--- src/rtl/fp_cmp_pkg.sv ---
// Shared codes and helpers for the pipelined FloPoCo-format comparator.
package fp_cmp_pkg;

    typedef enum logic [2:0] {
        CMP_LT = 3'd0,
        CMP_LE = 3'd1,
        CMP_GT = 3'd2,
        CMP_GE = 3'd3,
        CMP_EQ = 3'd4,
        CMP_NE = 3'd5
    } cmp_mode_e;

    localparam logic [1:0] EXC_ZERO = 2'b00;
    localparam logic [1:0] EXC_NORM = 2'b01;
    localparam logic [1:0] EXC_INF  = 2'b10;
    localparam logic [1:0] EXC_NAN  = 2'b11;

    function automatic int fp_w(input int we, input int wf);
        return we + wf + 3;
    endfunction

endpackage

--- src/rtl/fp_compare_pipe_key.sv ---
// Order key for one FloPoCo operand: sign, zero-forced magnitude and NaN flag.
module fp_order_key
    import fp_cmp_pkg::*;
#(
    parameter int WE = 11,
    parameter int WF = 12,
    localparam int W  = fp_w(WE, WF),
    localparam int MW = WE + WF + 2
) (
    input  logic [W-1:0]  x_i,
    output logic          sign_o,
    output logic [MW-1:0] mag_o,
    output logic          is_nan_o
);

    logic [1:0] exc;

    assign exc      = x_i[W-1 -: 2];
    assign sign_o   = x_i[WE+WF];
    // zero operands collapse to an all-zero key so +0 and -0 are equal
    assign mag_o    = (exc == EXC_ZERO) ? '0 : {exc, x_i[WE+WF-1:0]};
    assign is_nan_o = (exc == EXC_NAN);

endmodule

--- src/rtl/fp_compare_pipe.sv ---
// Pipelined FloPoCo comparator: six predicates, NaN detection, min/max and tag.
// LAT=1 registers only the output; LAT=2 adds a key register; LAT=3 splits the compare.
module fp_compare_pipe
    import fp_cmp_pkg::*;
#(
    parameter int WE   = 11,
    parameter int WF   = 12,
    parameter int LAT  = 1,
    parameter int TAGW = 4,
    localparam int W   = fp_w(WE, WF)
) (
    input  logic            clk,
    input  logic            rst,
    input  logic            in_valid,
    input  logic [2:0]      mode,
    input  logic [TAGW-1:0] tag_in,
    input  logic [W-1:0]    inA,
    input  logic [W-1:0]    inB,
    output logic            out_valid,
    output logic            result,
    output logic            unordered,
    output logic [W-1:0]    min_out,
    output logic [W-1:0]    max_out,
    output logic [TAGW-1:0] tag_out
);

    localparam int MW  = WE + WF + 2;
    localparam int LOW = MW / 2;
    localparam int HIW = MW - LOW;

    typedef struct packed {
        logic [2:0]      mode;
        logic [TAGW-1:0] tag;
        logic [W-1:0]    a;
        logic [W-1:0]    b;
        logic            sa;
        logic            sb;
        logic            za;
        logic            zb;
        logic            nan;
    } ctl_t;

    typedef struct packed {
        logic hi_lt;
        logic hi_eq;
        logic lo_lt;
        logic lo_eq;
    } cmp_t;

    if (LAT < 1 || LAT > 3) begin : g_lat_check
        $error("fp_compare_pipe: LAT must be in 1..3");
    end

    logic          sign_a, sign_b, nan_a, nan_b;
    logic [MW-1:0] mag_a, mag_b;

    fp_order_key #(.WE(WE), .WF(WF)) u_key_a (
        .x_i      (inA),
        .sign_o   (sign_a),
        .mag_o    (mag_a),
        .is_nan_o (nan_a)
    );

    fp_order_key #(.WE(WE), .WF(WF)) u_key_b (
        .x_i      (inB),
        .sign_o   (sign_b),
        .mag_o    (mag_b),
        .is_nan_o (nan_b)
    );

    ctl_t ctl_d;

    always_comb begin
        ctl_d      = '0;
        ctl_d.mode = mode;
        ctl_d.tag  = tag_in;
        ctl_d.a    = inA;
        ctl_d.b    = inB;
        ctl_d.sa   = sign_a;
        ctl_d.sb   = sign_b;
        ctl_d.za   = (mag_a == '0);
        ctl_d.zb   = (mag_b == '0);
        ctl_d.nan  = nan_a | nan_b;
    end

    logic          c_valid;
    ctl_t          c_ctl;
    logic [MW-1:0] c_mag_a, c_mag_b;

    if (LAT >= 2) begin : g_key_reg
        logic          valid_q;
        ctl_t          ctl_q;
        logic [MW-1:0] mag_a_q, mag_b_q;

        always_ff @(posedge clk or negedge rst) begin
            if (!rst) begin
                valid_q <= 1'b0;
                ctl_q   <= '0;
                mag_a_q <= '0;
                mag_b_q <= '0;
            end else begin
                valid_q <= in_valid;
                if (in_valid) begin
                    ctl_q   <= ctl_d;
                    mag_a_q <= mag_a;
                    mag_b_q <= mag_b;
                end
            end
        end

        assign c_valid = valid_q;
        assign c_ctl   = ctl_q;
        assign c_mag_a = mag_a_q;
        assign c_mag_b = mag_b_q;
    end else begin : g_key_comb
        assign c_valid = in_valid;
        assign c_ctl   = ctl_d;
        assign c_mag_a = mag_a;
        assign c_mag_b = mag_b;
    end

    cmp_t cmp_d;

    always_comb begin
        cmp_d       = '0;
        cmp_d.hi_lt = (c_mag_a[MW-1 -: HIW] <  c_mag_b[MW-1 -: HIW]);
        cmp_d.hi_eq = (c_mag_a[MW-1 -: HIW] == c_mag_b[MW-1 -: HIW]);
        cmp_d.lo_lt = (c_mag_a[LOW-1:0] <  c_mag_b[LOW-1:0]);
        cmp_d.lo_eq = (c_mag_a[LOW-1:0] == c_mag_b[LOW-1:0]);
    end

    logic m_valid;
    ctl_t m_ctl;
    cmp_t m_cmp;

    if (LAT >= 3) begin : g_cmp_reg
        logic valid_q;
        ctl_t ctl_q;
        cmp_t cmp_q;

        always_ff @(posedge clk or negedge rst) begin
            if (!rst) begin
                valid_q <= 1'b0;
                ctl_q   <= '0;
                cmp_q   <= '0;
            end else begin
                valid_q <= c_valid;
                if (c_valid) begin
                    ctl_q <= c_ctl;
                    cmp_q <= cmp_d;
                end
            end
        end

        assign m_valid = valid_q;
        assign m_ctl   = ctl_q;
        assign m_cmp   = cmp_q;
    end else begin : g_cmp_comb
        assign m_valid = c_valid;
        assign m_ctl   = c_ctl;
        assign m_cmp   = cmp_d;
    end

    logic mag_lt, mag_eq, a_lt, a_eq, a_gt, result_d, swap_d;

    always_comb begin
        mag_lt = m_cmp.hi_lt | (m_cmp.hi_eq & m_cmp.lo_lt);
        mag_eq = m_cmp.hi_eq & m_cmp.lo_eq;
        a_lt   = 1'b0;
        a_eq   = 1'b0;
        if (m_ctl.za && m_ctl.zb) begin
            a_eq = 1'b1;
        end else if (m_ctl.za) begin
            a_lt = !m_ctl.sb;
        end else if (m_ctl.zb) begin
            a_lt = m_ctl.sa;
        end else if (m_ctl.sa != m_ctl.sb) begin
            a_lt = m_ctl.sa;
        end else begin
            // same sign: negative operands reverse the magnitude order
            a_eq = mag_eq;
            a_lt = m_ctl.sa ? (!mag_lt && !mag_eq) : mag_lt;
        end
        a_gt = !a_lt && !a_eq;

        result_d = 1'b0;
        if (m_ctl.nan) begin
            result_d = (m_ctl.mode == CMP_NE);
        end else begin
            case (m_ctl.mode)
                CMP_LT:  result_d = a_lt;
                CMP_LE:  result_d = a_lt | a_eq;
                CMP_GT:  result_d = a_gt;
                CMP_GE:  result_d = !a_lt;
                CMP_EQ:  result_d = a_eq;
                CMP_NE:  result_d = !a_eq;
                default: result_d = 1'b0;
            endcase
        end
        swap_d = !m_ctl.nan && a_gt;
    end

    logic            out_valid_q, result_q, unordered_q;
    logic [W-1:0]    min_q, max_q;
    logic [TAGW-1:0] tag_q;

    always_ff @(posedge clk or negedge rst) begin
        if (!rst) begin
            out_valid_q <= 1'b0;
            result_q    <= 1'b0;
            unordered_q <= 1'b0;
            min_q       <= '0;
            max_q       <= '0;
            tag_q       <= '0;
        end else begin
            out_valid_q <= m_valid;
            if (m_valid) begin
                result_q    <= result_d;
                unordered_q <= m_ctl.nan;
                tag_q       <= m_ctl.tag;
                if (m_ctl.nan) begin
                    min_q <= m_ctl.a;
                    max_q <= m_ctl.a;
                end else if (swap_d) begin
                    min_q <= m_ctl.b;
                    max_q <= m_ctl.a;
                end else begin
                    min_q <= m_ctl.a;
                    max_q <= m_ctl.b;
                end
            end
        end
    end

    assign out_valid = out_valid_q;
    assign result    = result_q;
    assign unordered = unordered_q;
    assign min_out   = min_q;
    assign max_out   = max_q;
    assign tag_out   = tag_q;

endmodule
--- config.mk ---
export PLATFORM = ihp-sg13g2
export DESIGN_NAME = fp_compare_pipe
export DESIGN_NICKNAME = d
export VERILOG_FILES = /design/src/rtl/fp_cmp_pkg.sv /design/src/rtl/fp_compare_pipe_key.sv /design/src/rtl/fp_compare_pipe.sv
export SDC_FILE = /design/constraint.sdc
export NUM_CORES = 1
export LEC_CHECK = 0
export BUFFER_PORTS_ARGS = -buffer_cell sg13g2_buf_4
export CAP_MARGIN = 15
export CORE_MARGIN = 20
export CORE_UTILIZATION = 40
export CTS_BUF_LIST = sg13g2_buf_8
export DETAILED_ROUTE_END_ITERATION = 16
export PLACE_DENSITY_LB_ADDON = 0.25
export SETUP_SLACK_MARGIN = 0.02
export SLEW_MARGIN = 20
export SYNTH_ARGS = -nofsm -noshare
export SYNTH_HDL_FRONTEND = slang
export SYNTH_HIERARCHICAL = 1
export SYNTH_SLANG_ARGS = --single-unit
--- constraint.sdc ---
create_clock -name clk -period 2.4 [get_ports clk]
set_input_delay 0.24 -clock clk [delete_from_list [all_inputs] [get_ports clk]]
set_output_delay 0.24 -clock clk [all_outputs]
set_load 0.05 [all_outputs]
== Word-level counts from Yosys, hierarchy flattened ==
Cells that the tools add are included.
Operators by class
  $lt $le $gt $ge: 2
  equal/unequal tests: 10
  multiplexer cells: 17
  bitwise gates (word level): 5
  reduce and logical (&&, ||, !) cells: 15
Operators by type and width (number)
  $mux W26: 4
  $logic_not A25 Y1: 2
  $mux W25: 2
  $eq A13 B13 Y1: 1
  $lt A13 B13 Y1: 1
  $eq A12 B12 Y1: 1
  $lt A12 B12 Y1: 1
  $mux W1: 10
  $eq A3 B2 Y1 const B: 2
  $eq A3 B3 Y1 const B: 2
  $logic_not A1 Y1: 6
  $pmux W1 S6: 1
  $eq A2 B2 Y1 const B: 2
  $logic_and A1 B1 Y1: 4
  $logic_not A2 Y1: 2
  $eq A3 B1 Y1 const B: 1
  $logic_not A3 Y1: 1
  $or A1 B1 Y1: 3
  $and A1 B1 Y1: 2
  $ne A1 B1 Y1: 1
Storage, ports and cells
  flip-flop bits (word level): 59
  input port bits: 62
  output and inout bits: 59

== Logic depth before layout (Yosys ltp) ==
Gate-level depths: netlist of run 1.
  word-level depth: 17
  mapped depth: 14
  depth with buffers taken out: 11

== Modules after synthesis ==
Netlist of run 1, hierarchy kept.
Modules (own cells, without submodules)
  fp_compare_pipe: times used 1, cells an instance 346, area an instance 6823.8 um2
  fp_order_key: times used 2, cells an instance 30, area an instance 297.6 um2

== Worst setup path after synthesis of run 1 ==
Ideal clock, no wire load.
  kind: in2reg
  start: in inB[24]
  end: reg max_q[10], in the netlist max_out[10]
  library setup time: 0.123 ns
  arrival time: 1.920 ns
  required time: 2.277 ns
  setup slack: 0.357 ns
  stages: 14
  path buffers: 3
  path through: nor2_2 buf_8 nor2b_1 xnor2_1 nand4_1 or4_1 nor4_2 nor4_1 and3_1 nor4_2 buf_8 buf_16 mux2_1 mux2_1
Between the ends
  longest elaborated chain between the ends: 17
  elaborated cells between the ends (all ways): 32
  those cells by class: order compare: 2; eq/ne: 3; mux: 12; bitwise: 4; reduce/logical: 11
RTL lines
  from (decl): RTL line fp_compare_pipe.sv:18  | input logic [W-1:0] inB,
  $logic_not A2 Y1 *: RTL line fp_compare_pipe_key.sv:21  | assign mag_o = (exc == EXC_ZERO) ? '0 : {exc, x_i[WE+WF-1:0]};
  $mux W25 *: RTL line fp_compare_pipe_key.sv:21
  via c_mag_b[11]: RTL line fp_compare_pipe.sv:88  | logic [MW-1:0] c_mag_a, c_mag_b;
  $lt A12 B12 Y1: RTL line fp_compare_pipe.sv:128  | cmp_d.lo_lt = (c_mag_a[LOW-1:0] < c_mag_b[LOW-1:0]);
  $and A1 B1 Y1: RTL line fp_compare_pipe.sv:167  | mag_lt = m_cmp.hi_lt | (m_cmp.hi_eq & m_cmp.lo_lt);
  $or A1 B1 Y1: RTL line fp_compare_pipe.sv:167
  $logic_not A1 Y1: RTL line fp_compare_pipe.sv:182  | a_lt = m_ctl.sa ? (!mag_lt && !mag_eq) : mag_lt;
  $logic_and A1 B1 Y1: RTL line fp_compare_pipe.sv:182
  (+2 left out)
  $mux W1: RTL line fp_compare_pipe.sv:175  | end else if (m_ctl.zb) begin
  $mux W1: RTL line fp_compare_pipe.sv:173  | end else if (m_ctl.za) begin
  $mux W1: RTL line fp_compare_pipe.sv:171  | if (m_ctl.za && m_ctl.zb) begin
  $logic_not A1 Y1: RTL line fp_compare_pipe.sv:184  | a_gt = !a_lt && !a_eq;
  $logic_and A1 B1 Y1 *: RTL line fp_compare_pipe.sv:184
  $logic_and A1 B1 Y1 *: RTL line fp_compare_pipe.sv:200  | swap_d = !m_ctl.nan && a_gt;
  $mux W26 *: RTL line fp_compare_pipe.sv:224  | end else if (swap_d) begin
  $mux W26 *: RTL line fp_compare_pipe.sv:221  | if (m_ctl.nan) begin
  to (signal assigned): RTL line fp_compare_pipe.sv:223  | max_q <= m_ctl.a;
  to (signal assigned): RTL line fp_compare_pipe.sv:226  | max_q <= m_ctl.a;
  to (signal assigned): RTL line fp_compare_pipe.sv:229  | max_q <= m_ctl.b;
  to (decl): RTL line fp_compare_pipe.sv:204  | logic [W-1:0] min_q, max_q;
The timed path passes the listed nets; every way through them passes the cells marked *.
A chain may end at the register's enable or synchronous reset.

== Worst setup path after layout of run 1 ==
  start: in inA[24]
  end: reg max_q[2], in the netlist max_out[2]
Between the ends
  longest elaborated chain between the ends: 17
  elaborated cells between the ends (all ways): 32
  those cells by class: order compare: 2; eq/ne: 3; mux: 12; bitwise: 4; reduce/logical: 11
RTL lines
  from (decl): RTL line fp_compare_pipe.sv:17  | input logic [W-1:0] inA,
  $logic_not A2 Y1 *: RTL line fp_compare_pipe_key.sv:21
  $mux W25 *: RTL line fp_compare_pipe_key.sv:21
  via c_mag_a[6]: RTL line fp_compare_pipe.sv:88
  $lt A12 B12 Y1: RTL line fp_compare_pipe.sv:128
  $and A1 B1 Y1: RTL line fp_compare_pipe.sv:167
  $or A1 B1 Y1: RTL line fp_compare_pipe.sv:167
  $logic_not A1 Y1: RTL line fp_compare_pipe.sv:182
  $logic_and A1 B1 Y1: RTL line fp_compare_pipe.sv:182
  (+2 left out)
  $mux W1: RTL line fp_compare_pipe.sv:175
  $mux W1: RTL line fp_compare_pipe.sv:173
  $mux W1: RTL line fp_compare_pipe.sv:171
  $logic_not A1 Y1: RTL line fp_compare_pipe.sv:184
  $logic_and A1 B1 Y1 *: RTL line fp_compare_pipe.sv:184
  $logic_and A1 B1 Y1 *: RTL line fp_compare_pipe.sv:200
  $mux W26 *: RTL line fp_compare_pipe.sv:224
  $mux W26 *: RTL line fp_compare_pipe.sv:221
Marks and branches as above.

==> impl_results.md, run 1 <==
- Outcome: complete, but fails checks
- Failing checks: max-fanout violations
- Post-Syn Instances: 406
- DR WL/cell: 28.20 um
- Crit path DAT: 2.39 ns
- Worst Setup End Kind: register
- Final setup margin: 0.1304 ns
- Max Cap Viol: 0
- Hold Slack: 0.2027 ns
- GRT Total Usage: 7.424%
- Worst hold path depth: 2
- Initial DRT Pass Iterations: 4
- Vias in the first global route: 3787
- Largest stage delay, worst path: 0.26 ns
- CTS tree: built
- # fillers: 995
- Yosys top cell by area: dfrbpq_1
- Fmax: 440.6 MHz
- Via count: 3565
- Dpl hpwl: 14.45 mm
- Clock skew: 0 ns
- Fin. Hold Viols: 0
- Crit path cell chain: buf_4, nor2_2, buf_4, buf_2, nor2b_1, xnor2_1, nand4_1, buf_2, nor4_2, a22oi_1, nand4_1, a21oi_2, buf_1, nor4_2, buf_1, mux2_1, mux2_1
- Area growth from synthesis to layout: 33.85%
- Die Ht: 176.2 um
- Post-DP Area: 9409 sq um
- Die area: 31040 sq um
- Pwr dens: 329.5 nW/um^2
- Port bufs: 120
- Placed insts: 579
- Core area: 17970 sq um
- Endpoints failing setup: 0
- Post-layout nets: 671
- Starting Density: 41.28%
- Post-Route WL: 17.26 mm
- Initial antenna violation count: 0
- Post-synthesis net count: 468
- Number of vias per cell: 5.825
- Synth Register Bits: 59
- Yosys synthesis warning count: 5
- H-tree depth: 4
- Post-synth cell types: 29
- Delay-heaviest family, CP: simple AND/OR/NAND/NOR gates
- Clock Sink Count: 59
- Period utilization: 94.57%
- DP Worst Slack: -0.1551 ns
- Top post-synthesis cells by area: dfrbpq_1, mux2_1, nor2b_1
- Reg-to-Reg Start: result
- Critical Path Start: inA[24]
- Share of the synthesized area in the top cell type: 38.96%
- Final ANT Viol Nets: 0
- Clock period minus worst slack: 2.270 ns
- Leakage power: 579.8 nW
- WP data required: 2.52 ns
- Peak VDD IR: 3.861 mV
- Syn_area_per_cell: 18.27 sq um
- Synth Cell Area: 7419 sq um
- Bufs on Longest Clock Path: 2
- I/O Pins: 121
- Well Taps: 0
- Antenna Cells: 0
- GPL Wtd Cong: 0.5400
- Max-fanout violation count: 1
- Skew-Pair Late Insertion Delay: 0.23 ns
- Worst Tran Pin Value: 0.2447 ns
- CP Depth: 17
- Fraction of layout cells with a size suffix above 1: 26.96%
- Pin count of the biggest net entering global routing: 17
- Crit path max fanout: 8
- Setup crit start kind: input port
- Crit path buf inv count: 6
- DRT iter0 DRCs: 170
- Post-route cell area: 9930 sq um
- Final Non-Filler Cells: 612
- Slew Viols, Final: 0
- Hold crit path type: input port to register
- HP Start: tag_in[0]
- Die Width: 176.2 um
- FP Rows: 35
- Sequential share of the synthesized area: 38.96%
- Clk root buf: buf_8
- Drc violations: 0
- Max-slew headroom: 90.24%
- Worst-path clk slew: 0.03 ns
- GRT overflow: 0
- Kind of critical path: input port to register
- Global-route wire length before repair: 25.70 mm
- FF-to-FF path depth: 2
- Num CTS Buffers: 17
- Critical-path top delay cell: buf_1
- RSZ-0062 raised after global routing: true
- Final Core Density: 55.25%
## metrics by stage
| step | TNS, ns | total power (W) |
|---|---|---|
| 5_1_grt | 0 | 0.003400 |
| 3_3_place_gp | -0.06811 | 0.002459 |
| 4_1_cts | 0 | 0.003293 |
| 6_report | 0 | 0.003272 |
| 3_5_place_dp | -3.944 | 0.002468 |
| 2_1_floorplan | 0 | 0.002131 |
## area by class of cell
class | instances | area [sq um] | share of cell area (%)
inverters | 11 | 59.88 | 0.6030
clock inverters | 5 | 27.22 | 0.2741
flip-flops and latches | 59 | 2890 | 29.11
repair buffers | 207 | 2491 | 25.09
clock buffers | 17 | 401.0 | 4.038
multi-input cells | 313 | 4061 | 40.89
## worst reg2reg max path, stage by stage (launching register included)
cell,delay (ns)
dfrbpq_1,0.19
nand2b_1,0.06
a22oi_1,0.07
## logic make-up after synthesis
| logic type | Yosys count | synth area share [%] |
|---|---|---|
| buf+inv | 34 | 6.432 |
| flops | 59 | 38.96 |
| xor+xnor | 14 | 2.739 |
| compound gates | 32 | 4.473 |
| simple gates | 159 | 20.98 |
| mux | 108 | 26.41 |
## state kept, by name, summed over array words and instances, names as in the netlist
signal / cells
max_out: 26
min_out: 26
out_valid: 1
result: 1
tag_out: 4
unordered: 1
## cell usage in the layout, fill, tap and decap left out, types with 4 or more instances in the layout
cell	n
nor3_1	8
nor2_1	15
nor2b_1	55
a22oi_1	4
inv_1	16
buf_4	123
nor4_2	4
a21oi_1	10
buf_1	71
buf_8	22
and2_1	6
nand4_1	11
dfrbpq_1	59
mux2_1	108
buf_2	8
a221oi_1	5
nand2b_1	18
o21ai_1	10
nor4_1	12
xnor2_1	11
nand2_1	10
## power breakdown
| group | total (W) | internal [W] | switching (W) |
|---|---|---|---|
| clock | 0.000811 | 0.000520 | 0.000291 |
| combinational | 0.000926 | 0.000437 | 0.000488 |
| sequential | 0.00153 | 0.00148 | 0.0000509 |
## cell usage after synthesis (all sizes together)
master	count
mux2	108
a21oi	11
nand2b	21
a22oi	4
buf	23
xnor2	11
nand3b	2
nand3	3
nor2b	56
inv	11
a21o	2
and4	2
dfrbpq	59
nand4	11
xor2	3
nor2	18
nor4	16
or4	3
nand2	10
nor3	8
and2	6
o21ai	10
a221oi	5
and3	3
## worst paths after layout
| check | end | slack, ns |
|---|---|---|
| min in group asynchronous | max_out[2] | 0.21 |
| min | tag_out[0] | 0.20 |
| min reg2reg | unordered | 0.30 |
| max reg2reg | result | 1.95 |
| max in group asynchronous | max_out[15] | 1.53 |
| max | max_out[2] | 0.13 |
## repair_timing
action / CTS / global route
hold buffers: 0 / 0
gates resized for setup: 0 / 3
endpoints found under the setup margin: 0 / 30
setup buffers: 0 / 11
## metal layers
layer   wire (um)  global-route usage (%)  vias up
Metal2       9012                   17.93     1603
Metal5          0                       0        -
Metal3       7921                   12.32       62
Metal4        325                  0.1027        0
Metal1          -                       -     1900
No activity file was read; power rests on OpenSTA's default activity.
==> run 2: changes to the inputs <==
- MAX_ROUTING_LAYER: not set -> Metal4
- clock period: 2.4 -> 2.1 ns (I/O delays scaled with it)
==> run 2 against run 1 <==
Compared with the run above:
- critical endpoint is now max_out[14]
- non-clock buffer count is 66 higher
- routed wire length up 5.7%
- largest cell class unchanged
- critical path depth is the same
- worst hold slack worse by 0.022 ns
- die area stayed put
- sequential cell count stayed put
- the flow finishes with violations (max-fanout violations, negative setup slack)
- critical path type unchanged
- total power rose by 17%
==> impl_results.md, run 2 (same netlist as run 1, synthesis figures left out) <==
- Via count: 3860 (+8.3%)
- Post-layout nets: 737 (+9.8%)
- Multi-input logic area: 4148 sq um (+2.1%)
- Initial DRT Pass Iterations: 4 (unchanged)
- Slew Viols, Final: 0 (unchanged)
- Clock period minus worst slack: 2.131 ns
- Post-DP Area: 9910 sq um (+5.3%)
- Worst Tran Pin Value: 0.2369 ns (-0.007874 ns)
- Post-route cell area: 10780 sq um (+8.6%)
- Initial antenna violation count: 0 (unchanged)
- Bufs on Longest Clock Path: 2 (unchanged)
- Clk root buf: buf_8
- Crit path cell chain: buf_8, nor2_2, buf_8, buf_1, nor2b_1, xor2_1, nor3_2, nand4_1, buf_2, nor2_2, nand4_1, and3_1, nor4_2, buf_2, buf_8, mux2_1, mux2_1
- Max-fanout violation count: 1 (unchanged)
- I/O Pins: 121 (unchanged)
- Endpoints failing setup: 9 (+9)
- Crit path DAT: 2.24 ns (-0.15 ns)
- CTS tree: built
- Kind of critical path: input port to register
- Vias in the first global route: 4118 (+8.7%)
- DRT iter0 DRCs: 113 (-34%)
- Metal2 WL: 9.488 mm (+5.3%)
- Die area: 31040 sq um (unchanged)
- Area growth from synthesis to layout: 45.32%
- Pwr dens: 354.7 nW/um^2 (+7.7%)
- Final Non-Filler Cells: 678 (+11%)
- Most frequent cells in the layout: buf_1, buf_4, mux2_1, dfrbpq_1, nor2b_1
- Final setup margin: -0.03104 ns (-0.1614 ns)
- Num CTS Buffers: 17 (unchanged)
- Clock Sink Count: 59 (unchanged)
- Starting Density: 41.28% (unchanged)
- GPL Wtd Cong: 0.6721 (+24%)
- Reg-to-Reg Start: result
- Max-slew headroom: 90.55% (+0.31 points)
- # fillers: 919 (-7.6%)
- Hold Slack: 0.1812 ns (-0.02152 ns)
- Reg2Reg Setup Slack: 1.66 ns (-0.29 ns)
- Metal3 wire length: 8.133 mm (+2.7%)
- Crit path max fanout: 8 (unchanged)
- Peak VDD IR: 7.453 mV (+93%)
- Tot Pwr: 0.003824 W (+17%)
- Critical Path Start: inB[24]
- Largest stage delay, worst path: 0.22 ns (-0.04 ns)
- Hold crit path type: input port to register
- Global-route wire length before repair: 27.72 mm (+7.8%)
- Critical-path top delay cell: nand4_1
- Worst-path clk slew: 0.03 ns (about the same)
- Fmax: 469.3 MHz
- Drc violations: 0 (unchanged)
- Die Ht: 176.2 um (unchanged)
- Most used cell along the critical path: buf_8
- Final ANT Viol Nets: 0 (unchanged)
- Final Core Density: 59.99% (+4.7 points)
- GRT Total Usage: 11.00% (+3.6 points)
- Skew-Pair Late Insertion Delay: 0.22 ns (about the same)
- Metal4 Routed Length: 611 um (+88%)
- H-tree depth: 4 (unchanged)
- Commonest non-fill, non-tap cell in the layout: buf_1
- Die Width: 176.2 um (unchanged)
- Placed insts: 639 (+10%)
- Number of vias per cell: 5.693 (-2.3%)
- Dpl hpwl: 15.09 mm (+4.5%)
- FP Rows: 35 (unchanged)
- DR WL/cell: 26.89 um (-4.6%)
- RSZ-0062 raised after global routing: true
- GRT overflow: 0 (unchanged)
- Leakage power: 546.3 nW (-5.8%)
- Clock skew: 0 ns (unchanged)
- Fraction of layout cells with a size suffix above 1: 28.91% (+1.9 points)
- Failing checks: max-fanout violations, negative setup slack
- Max Cap Viol: 0 (unchanged)
- Core area: 17970 sq um (unchanged)
- Worst Setup End Kind: register
- Register Area: 2890 sq um (unchanged)
- Antenna Cells: 0 (unchanged)
- Fin. Hold Viols: 0 (unchanged)
- Well Taps: 0 (unchanged)
- Post-Route WL: 18.23 mm (+5.7%)
- Period utilization: 101.5%
- WP data required: 2.21 ns (-0.31 ns)
- Port bufs: 120 (unchanged)
- Pin count of the biggest net entering global routing: 17 (unchanged)
- HP Start: tag_in[3]
- Setup crit start kind: input port
- Outcome: complete, but fails checks
## run 2: power breakdown
group          total, W  internal, W  switching (W)
clock network  0.000929     0.000594       0.000334
registers       0.00176      0.00170      0.0000592
logic           0.00114     0.000564       0.000576
## run 2: path summary, 6_finish.rpt
check,endpoint,cells past startpoint
setup / recovery,max_out[14],17
hold / removal,tag_out[3],2
setup reg to reg,result,2
hold reg to reg,unordered,2
max in group asynchronous,min_out[10],3
min in group asynchronous,result,1
## run 2: critical path: cells and delay by family
kind,cells,cell delay [ns]
buf+inv,6,0.61
xor+xnor,1,0.11
simple gates,8,1.00
mux,2,0.30
## run 2: metrics by stage
stage	TNS, ns	worst slack, ns
after floorplan	0	0.08653
after global placement	-9.279	-0.2263
after detailed placement	-13.12	-0.2907
after CTS	0	0.02185
after global routing	-4.460	-0.1223
final	-0.07505	-0.03104
## run 2: routing by layer
metal   track usage, %  part of all wire, %
Metal3           12.82                   45
Metal4          0.1760                  3.4
Metal2           19.45                   52
Metal5               -                    0
## run 2: repair_timing
item	CTS	global route
endpoints found under the hold margin	0	0
gates resized for setup	19	26
pin swaps	9	15
setup endpoints to repair	45	52
hold buffers	0	0
setup buffers	12	6
cloned	0	0
## run 2: layout make-up
class	instances	area share [%]
multi-input combinational	313	38.47
timing repair buffer	273	30.19
sequential	59	26.81
clock buffer	17	3.719
inverter	11	0.5554
clock inverter	5	0.2524
==> run 3: changes to the inputs <==
- clock period: 2.1 -> 2.3 ns (I/O delays scaled with it)
==> run 3 against run 2 <==
Compared with the run above:
- the flow finishes with violations (max-fanout violations)
- setup slack improved by 0.17 ns
- routed wire length decreased by 6.3%
- sequential power decreased by 9%
- count of clock-buffer cells in the layout unchanged
- non-clock buffer count decreased by 76
- critical path depth unchanged
- worst hold slack improved by 0.017 ns
- register-to-register slack improved by 0.19 ns
- total power decreased by 11%
- first-iteration DRC count increased by 31%
- design area decreased by 8.7%
- core utilization decreased by 5.2 points
- critical endpoint is now max_out[24]
==> impl_results.md, run 3 (same netlist as run 1, synthesis figures left out) <==
- Failing checks: max-fanout violations
- Worst Tran Pin Value: 0.2627 ns (+0.02587 ns)
- Post-Route WL: 17.09 mm (-6.3%)
- Well Taps: 0 (unchanged)
- Pin count of the biggest net entering global routing: 17 (unchanged)
- Max-fanout violation count: 1 (unchanged)
- Clock Sink Count: 59 (unchanged)
- Worst Setup End Kind: register
- Clock skew: 0 ns (unchanged)
- Die Ht: 176.2 um (unchanged)
- Peak VDD IR: 4.180 mV (-44%)
- Via count: 3563 (-7.7%)
- Period utilization: 93.88%
- Clock period minus worst slack: 2.159 ns
- Core area: 17970 sq um (unchanged)
- Clk root buf: buf_8
- Worst reg2reg path endpoint: result
- Fmax: 463.1 MHz
- Placed insts: 573 (-10%)
- Fraction of layout cells with a size suffix above 1: 27.24% (-1.7 points)
- Reg2Reg Setup Slack: 1.85 ns (+0.19 ns)
- GRT Total Usage: 10.33% (-0.67 points)
- Hold buffers post-CTS: 0 (unchanged)
- Max Cap Viol: 0 (unchanged)
- CTS tree: built
- Critical-path top delay cell: or4_1
- Area growth from synthesis to layout: 32.67%
- Port bufs: 120 (unchanged)
- Starting Density: 41.28% (unchanged)
- DR WL/cell: 28.39 um (+5.6%)
- Largest stage delay, worst path: 0.21 ns (about the same)
- Die area: 31040 sq um (unchanged)
- Reg-to-Reg Start: result
- Slew Viols, Final: 0 (unchanged)
- GRT overflow: 0 (unchanged)
- Num CTS Buffers: 17 (unchanged)
- Crit path cell chain: buf_4, nor2_2, buf_4, buf_2, nor2b_1, nand2b_1, nand4_1, buf_1, or4_1, nor4_2, nor4_1, and3_1, nor4_2, buf_8, buf_8, mux2_1, mux2_1
- Dpl hpwl: 14.41 mm (-4.5%)
- DP Worst Slack: -0.1474 ns (+0.1433 ns)
- Max-slew headroom: 89.52% (-1.0 points)
- Endpoints failing setup: 0 (-9)
- Outcome: complete, but fails checks
- Vias in the first global route: 3771 (-8.4%)
- Post-layout nets: 661 (-10%)
- Delay-heaviest family, CP: simple AND/OR/NAND/NOR gates
- Initial antenna violation count: 0 (unchanged)
- Crit path max fanout: 8 (unchanged)
- DRT iter0 DRCs: 148 (+31%)
- Hold crit path type: input port to register
- Crit path buf inv count: 6 (unchanged)
- Pwr dens: 345.8 nW/um^2 (-2.5%)
- Final Non-Filler Cells: 602 (-11%)
- Global-route wire length before repair: 25.81 mm (-6.9%)
- Critical Path Start: inA[24]
- Final ANT Viol Nets: 0 (unchanged)
- Die Width: 176.2 um (unchanged)
- Bufs on Longest Clock Path: 2 (unchanged)
- Commonest non-fill, non-tap cell in the layout: buf_4
- FF-to-FF path depth: 2 (unchanged)
- Final setup margin: 0.1407 ns (+0.1717 ns)
- Setup crit start kind: input port
- Antenna Cells: 0 (unchanged)
- Critical Path Sink: max_out[24]
- Tot Pwr: 0.003404 W (-11%)
- Leakage power: 590.4 nW (+8.1%)
- Initial DRT Pass Iterations: 5 (+1)
- Skew-Pair Late Insertion Delay: 0.22 ns (about the same)
- Number of vias per cell: 5.919 (+4.0%)
- H-tree depth: 4 (unchanged)
- Kind of critical path: input port to register
- GPL Wtd Cong: 0.6793 (+1.1%)
- Fin. Hold Viols: 0 (unchanged)
- Worst-path clk slew: 0.03 ns (about the same)
- RSZ-0062 raised after global routing: true
- Drc violations: 0 (unchanged)
- Crit path DAT: 2.26 ns (+0.02 ns)
- CP Depth: 17 (unchanged)
- I/O Pins: 121 (unchanged)
- FP Rows: 35 (unchanged)
- Most frequent cells in the layout: buf_4, mux2_1, buf_1, dfrbpq_1, nor2b_1
- WP data required: 2.40 ns (+0.19 ns)
-- run 3: what timing repair did --
| action | CTS | global route |
|---|---|---|
| resized for setup | 0 | 1 |
| setup buffers | 0 | 7 |
| endpoints found under the setup margin | 0 | 39 |
-- run 3: layer usage --
| metal | part of all wire [%] | up-vias | global-route usage, % | wire length, um |
|---|---|---|---|---|
| Metal1 | - | 1878 | - | - |
| Metal2 | 51 | 1609 | 17.88 | 8648 |
| Metal3 | 47 | 76 | 12.39 | 7969 |
| Metal4 | 2.8 | 0 | 0.08802 | 474 |
| Metal5 | 0 | - | - | 0 |
-- run 3: worst min path at each step --
stage | startpoint | to | depth (start not counted)
2_1_floorplan | in_valid | out_valid | 0
3_3_place_gp | unordered | unordered | 2
3_5_place_dp | unordered | unordered | 2
4_1_cts | tag_in[3] | tag_out[3] | 2
5_1_grt | tag_in[3] | tag_out[3] | 2
6_report | tag_in[3] | tag_out[3] | 2
-- run 3: where the power goes --
| part | internal, W | switching [W] | total, W |
|---|---|---|---|
| Clock | 0.000542 | 0.000307 | 0.000850 |
| Combinational | 0.000448 | 0.000502 | 0.000950 |
| Sequential | 0.00155 | 0.0000555 | 0.00160 |
-- run 3: final cells by class --
type | count | area, sq um
Fill cell | 965 | 8129
Inverter | 11 | 59.88
Clock inverter | 5 | 27.22
Sequential cell | 59 | 2890
Multi-Input combinational cell | 313 | 4055
Timing Repair Buffer | 197 | 2410
Clock buffer | 17 | 401.0
-- run 3: worst reg2reg max path, stage delays in order, from the launching register on --
cell and delay, ns:
dfrbpq_1 0.19, nand2b_1 0.07, a22oi_1 0.07
-- run 3: stage by stage --
step                TNS (ns)  area (sq um)  utilization [%]  hold slack [ns]
floorplan                  0          7419                -           0.2622
detailed placement    -3.004          9353            52.04           0.2974
global placement      -2.048          9353            52.04           0.2936
finish                     0          9843            54.77           0.1977
global route               0          9843            54.77           0.1685
CTS                        0          9781            54.43           0.1782
